==> src/rtl/wptr_pkg.sv <==
// Shared helpers for the async FIFO write-side pointer logic: Gray/binary
// conversion sized by a width argument, plus the drop-counter width.
package wptr_pkg;

  localparam int unsigned MAX_PTR_W  = 17;
  localparam int unsigned DROP_CNT_W = 16;

  function automatic logic [MAX_PTR_W-1:0] width_mask(input int unsigned w);
    logic [MAX_PTR_W-1:0] m;
    m = '0;
    for (int i = 0; i < MAX_PTR_W; i++) begin
      if (i < w) m[i] = 1'b1;
    end
    return m;
  endfunction

  function automatic logic [MAX_PTR_W-1:0] bin2gray(input logic [MAX_PTR_W-1:0] b,
                                                    input int unsigned w);
    logic [MAX_PTR_W-1:0] bm;
    bm = b & width_mask(w);
    return bm ^ (bm >> 1);
  endfunction

  // Each binary bit is the XOR of all Gray bits at or above it.
  function automatic logic [MAX_PTR_W-1:0] gray2bin(input logic [MAX_PTR_W-1:0] g,
                                                    input int unsigned w);
    logic [MAX_PTR_W-1:0] gm;
    logic [MAX_PTR_W-1:0] b;
    gm = g & width_mask(w);
    b  = '0;
    for (int i = 0; i < MAX_PTR_W; i++) begin
      b[i] = ^(gm >> i);
    end
    return b;
  endfunction

endpackage

==> src/rtl/gray2bin_comb.sv <==
// Combinational Gray-to-binary converter used on the synchronised read pointer.
module gray2bin_comb
  import wptr_pkg::*;
#(
  parameter int unsigned W = 5
) (
  input  logic [W-1:0] i_gray,
  output logic [W-1:0] o_bin
);

  assign o_bin = W'(gray2bin(MAX_PTR_W'(i_gray), W));

endmodule

==> src/rtl/wptr_full_level.sv <==
// Write-domain pointer/flag controller for the async FIFO: write address, Gray
// pointer, full, almost-full, fill level and sticky overflow.
// Optional drop counter is compiled in with `define WPTR_DROP_CNT_EN.
module wptr_full_level
  import wptr_pkg::*;
#(
  parameter int unsigned ADDR_W    = 4,
  parameter int unsigned AFULL_RST = 2**ADDR_W - 2
) (
  input  logic                  wr_clk,
  input  logic                  wr_rst,
  input  logic                  wr_inc,
  input  logic [ADDR_W:0]       rd_ptr_sync,
  input  logic [ADDR_W:0]       afull_thresh,
  input  logic                  clr_ovf,
  output logic                  wr_en,
  output logic [ADDR_W-1:0]     wr_addr,
  output logic [ADDR_W:0]       wr_ptr,
  output logic                  full,
  output logic                  almost_full,
  output logic [ADDR_W:0]       wr_level,
  output logic                  overflow,
  output logic [DROP_CNT_W-1:0] drop_cnt
);

  localparam int unsigned PTR_W = ADDR_W + 1;

  logic [PTR_W-1:0] r_wbin;
  logic [PTR_W-1:0] r_wgray;
  logic             r_full;
  logic             r_afull;
  logic [PTR_W-1:0] r_level;
  logic             r_ovf;

  logic             w_push;
  logic             w_ovf_set;
  logic [PTR_W-1:0] w_wbin_next;
  logic [PTR_W-1:0] w_wgray_next;
  logic [PTR_W-1:0] w_rbin;
  logic [PTR_W-1:0] w_full_cmp;
  logic [PTR_W-1:0] w_level_next;
  logic [PTR_W-1:0] w_thr;
  logic             w_full_next;
  logic             w_afull_next;

  gray2bin_comb #(.W(PTR_W)) u_rd_g2b (
    .i_gray (rd_ptr_sync),
    .o_bin  (w_rbin)
  );

  assign w_push       = wr_inc & ~r_full;
  assign w_ovf_set    = wr_inc & r_full;
  assign w_wbin_next  = r_wbin + PTR_W'(w_push);
  assign w_wgray_next = PTR_W'(bin2gray(MAX_PTR_W'(w_wbin_next), PTR_W));

  // Full when the write pointer has lapped the read pointer by exactly one
  // trip: top two Gray bits inverted, the rest equal.
  assign w_full_cmp   = {~rd_ptr_sync[ADDR_W:ADDR_W-1], rd_ptr_sync[ADDR_W-2:0]};
  assign w_full_next  = (w_wgray_next == w_full_cmp);

  assign w_level_next = w_wbin_next - w_rbin;
  assign w_thr        = (afull_thresh == '0) ? PTR_W'(AFULL_RST) : afull_thresh;
  assign w_afull_next = (w_level_next >= w_thr);

  always_ff @(posedge wr_clk or posedge wr_rst) begin
    if (wr_rst) begin
      r_wbin  <= '0;
      r_wgray <= '0;
      r_full  <= 1'b0;
      r_afull <= 1'b0;
      r_level <= '0;
    end else begin
      r_wbin  <= w_wbin_next;
      r_wgray <= w_wgray_next;
      r_full  <= w_full_next;
      r_afull <= w_afull_next;
      r_level <= w_level_next;
    end
  end

  // A write rejected for fullness in the same cycle as a clear keeps the flag set.
  always_ff @(posedge wr_clk or posedge wr_rst) begin
    if (wr_rst) begin
      r_ovf <= 1'b0;
    end else if (w_ovf_set) begin
      r_ovf <= 1'b1;
    end else if (clr_ovf) begin
      r_ovf <= 1'b0;
    end
  end

`ifdef WPTR_DROP_CNT_EN
  logic [DROP_CNT_W-1:0] r_drop_cnt;

  always_ff @(posedge wr_clk or posedge wr_rst) begin
    if (wr_rst) begin
      r_drop_cnt <= '0;
    end else if (w_ovf_set) begin
      if (clr_ovf) begin
        r_drop_cnt <= DROP_CNT_W'(1);
      end else if (r_drop_cnt != {DROP_CNT_W{1'b1}}) begin
        r_drop_cnt <= r_drop_cnt + DROP_CNT_W'(1);
      end
    end else if (clr_ovf) begin
      r_drop_cnt <= '0;
    end
  end

  assign drop_cnt = r_drop_cnt;
`else
  assign drop_cnt = '0;
`endif

  assign wr_en       = w_push;
  assign wr_addr     = r_wbin[ADDR_W-1:0];
  assign wr_ptr      = r_wgray;
  assign full        = r_full;
  assign almost_full = r_afull;
  assign wr_level    = r_level;
  assign overflow    = r_ovf;

endmodule

==> config.mk <==
export PLATFORM = asap7
export DESIGN_NAME = wptr_full_level
export DESIGN_NICKNAME = d
export VERILOG_FILES = /design/src/rtl/wptr_pkg.sv /design/src/rtl/gray2bin_comb.sv /design/src/rtl/wptr_full_level.sv
export SDC_FILE = /design/constraint.sdc
export NUM_CORES = 1
export LEC_CHECK = 0
export ABC_AREA = 0
export BUFFER_PORTS_ARGS = -buffer_cell BUFx2_ASAP7_75t_R
export CORE_UTILIZATION = 40
export CORNER = TC
export DETAILED_ROUTE_END_ITERATION = 16
export PLACE_DENSITY = 0.74
export SLEW_MARGIN = 20
export SYNTH_ARGS = -nofsm -noshare
export SYNTH_HDL_FRONTEND = slang
export SYNTH_SLANG_ARGS = --single-unit
==> constraint.sdc <==
# times in ps, capacitances in fF
create_clock -name wr_clk -period 660 [get_ports wr_clk]
set_input_delay 165 -clock wr_clk [delete_from_list [all_inputs] [get_ports wr_clk]]
set_output_delay 165 -clock wr_clk [all_outputs]
set_load 0.5 [all_outputs]
==> summary.md <==
| Metric | Value |
|---|---|
| Crit path kind | in2reg |
| Number of global-route vias before repair | roughly 1200 |
| Setup crit start | rd_ptr_sync[3] |
| # resized after CTS | 0 |
| Crit-path cells | BUFx2 > XOR2x2 > OA211x2 > OR3x1 > OR3x1 > FAx1 > INVx1 > FAx1 > NOR2x1 > AO32x1 > OR5x1 > OA21x2 > AO31x2 > AO21x2 |
| Gate count after technology mapping | 142 |
| Depth of the CTS H-tree | 1 |
| RSZ-0062 raised after global routing | false |
| CP top delay family | simple AND/OR/NAND/NOR gates |
| Cell taking the most area after synthesis | DFFASRHQNx1 |
| Number of fill cells in the layout | roughly 260 |
| Crit-path max cell delay | 61 ps |
| R2R Path End | almost_full |
| # nets final | around 210 |
| Hold Vio Cnt, Final | 0 |
| Hold Path Depth | 2 |
| Vias | approximately 1300 |
| Sequential area share after synthesis | 35.0% |
| Max Freq | approximately 1.7 GHz |
| Synth Flop Type | DFFASRHQNx1 |
| Worst Path Arrival | 640 ps |
| Dpl cells | approximately 240 |
| CP Launch Type | input port |
| Hold EP | overflow |
| Reg2reg setup slack | approximately 150 ps |
| Leakage | around 13 nW |
| Clk buf depth | 2 |
| Avg WL per Cell | between 1 and 1.5 um |
| Synth warnings | 1 |
| Final WL | 323 um |
| Largest cells by area after synthesis | DFFASRHQNx1, XNOR2x2, INVx1 |
| Routability congestion estimate | 0.493 |
| Synth Cell Area | roughly 18 um^2 |
| R2r startpoint | full |
| Flop and latch count out of synthesis | 17 |
| Die Y | about 9 um |
| CP Data Required Time | about 700 ps |
| Worst min path class | reg2reg |
| Worst Reg2Reg Path Length in Cells | 14 |
| Clk pin slew, worst setup/hold paths | just over 30 ps |
| CTS Buf Count | 3 |
| Total Routing Usage GR | 5.44% |
| CTS tree | built |
| Slew of the pin with the lowest slew margin | approximately 140 ps |
| Buffers on Ports | 31 |
| Number of diodes | 0 |
| Total core area | between 40 and 50 um^2 |
| Area of the die | 77.1 um^2 |
| First-pass GRT wire length | 531 um |
| CTS Root Cell | BUFx2 |
| Area grow syn2layout | 23.2% |
| Slew Viols, Final | 0 |
| DR vias/cell | between 5 and 6 |
| Slowest cell on the critical path | FAx1 |
| Largest net degree at the start of global routing | 18 |
| Min-delay src | overflow |
| Buffers and inverters on the worst path | 2 |
| Endpoints failing setup | 0 |
| Crit-path max FO | 5 |
| Most common cell in the netlist | INVx1 |
| GRT overflow | 0 |
| FFs w/ async S/R, synth | between 90% and 100% |
| Hold buffers post-CTS | 0 |
| Num Clock Sinks | 17 |
| Post-CTS Setup Bufs | 0 |
| Area after DPL | approximately 22 um^2 |
| Slew headroom | approximately 56% |
| Drt first pass iters | 2 |
| DRC viols | 0 |
| Max cap viols | 0 |
| # IOs | 48 |
| Clock latency on the worst-skew pair | about 45 ps |
| Top post-synthesis cells by count | INVx1, DFFASRHQNx1, BUFx2 |
| Die W | between 8 and 9 um |
| Layout cell share with drive strength beyond 1 | between 30% and 40% |
| Pwr/cell area | 10500 mW/mm^2 |
| Status | finished clean |
| Site Rows | 24 |
| Final clock period utilization by the worst path | 90.5% |
| Tmin final | around 600 ps |
| Non-Filler Instances | 240 |
| ANT nets after route | 0 |
| Final design utilization | between 50 and 60% |
| Distinct cells, synth | 32 |
| Initial Utilization | approximately 42% |
| HPWL after detailed placement | around 290 um |
| Max VDD drop | 1.77 mV |
| Synthesized area per cell | between 0.1 and 0.15 um^2 |
| Worst Setup End Kind | flop |
| Setup Skew | ~4.3 ps |
| 1st-iter DRT viols | 28 |
| Share of the synthesized area in the top cell type | between 30% and 40% |
| Final TNS setup | 0 ps |
| Post-route cell area | approximately 23 um^2 |
[per-stage QoR]
step	setup slack, ps	total power [mW]	hold WS (ps)
after global placement	24.0	0.216	69.0
final	62.4	0.237	68.6
after global routing	51.7	0.247	71.1
after floorplan	60.8	0.188	67.0
after CTS	67.0	0.239	69.1
after detailed placement	15.7	0.218	69.9
[layout by cell type (no fill, tap or decap), types with 5 or more instances in the layout]
| cell type | count |
|---|---|
| TIELOx1 | 16 |
| DFFASRHQNx1 | 17 |
| TIEHIx1 | 17 |
| AO21x1 | 5 |
| NOR2x1 | 5 |
| BUFx2 | 34 |
| AND2x2 | 7 |
| AND4x1 | 6 |
| XNOR2x2 | 13 |
| INVx1 | 30 |
[layer usage]
layer | vias to the layer above | wire [um] | global-route usage (%)
M7 | - | 0 | 0
M6 | 0 | 0 | 0
M5 | 0 | 20 | 2.92
M4 | 25 | 32 | 1.98
M3 | 81 | 151 | 10.4
M2 | 674 | 118 | 11.4
M1 | 503 | - | -
[report_power, final]
part | switching (mW) | internal (mW) | leakage, nW | total (mW)
registers | 0.00942 | 0.0548 | 3.01 | 0.0643
clock network | 0.00957 | 0.0110 | 0.512 | 0.0206
logic | 0.0706 | 0.0815 | 9.86 | 0.152
total | 0.0896 | 0.147 | 13.4 | 0.237
[flip-flops by register name, indices dropped and copies added (netlist names)]
signal,flops
r_wbin,5
wr_level,5
wr_ptr,4
almost_full,1
full,1
overflow,1
[worst max-delay path by stage]
stage                  endpoint  slack (ps)  cells past startpoint
floorplan           almost_full          61                     13
global placement    almost_full          24                     14
detailed placement  almost_full          16                     14
CTS                 almost_full          67                     14
global route        almost_full          52                     14
finish              almost_full          62                     14
[area by class of cell]
type                            instances  area [um^2]  share of cell area, %
Multi-Input combinational cell         75         9.27                   40.9
Sequential cell                        17         6.44                   28.4
Timing Repair Buffer                   31         2.26                   9.97
Tie cell                               33         1.44                   6.37
Inverter                               32         1.43                   6.30
Tap cell                               48         1.40                   6.17
Clock buffer                            4        0.423                   1.86
[cells by family (layout without fill, tap and decap cells)]
family / after synthesis / in the layout / share of synthesized area, %
fa+ha+maj: 2 / 2 / 2.22
buf+inv: 48 / 67 / 14.1
flops: 17 / 17 / 35.0
simple gates: 33 / 33 / 17.5
compound gates: 21 / 21 / 13.9
other cells: 2 / 33 / 0.475
xor+xnor: 19 / 19 / 16.8
[worst reg2reg max path, stage delays in order, from the launching register on]
cell and delay (ps):
DFFASRHQNx1 73, NAND2x2 25, INVx2 20, XNOR2x2 37
INVx1 15, OR3x1 35, FAx1 39, INVx1 30
FAx1 61, NOR2x1 25, AO32x1 37, OR5x1 47
OA21x2 21, AO31x2 21, AO21x2 22
No activity file was read; power rests on OpenSTA's default activity.
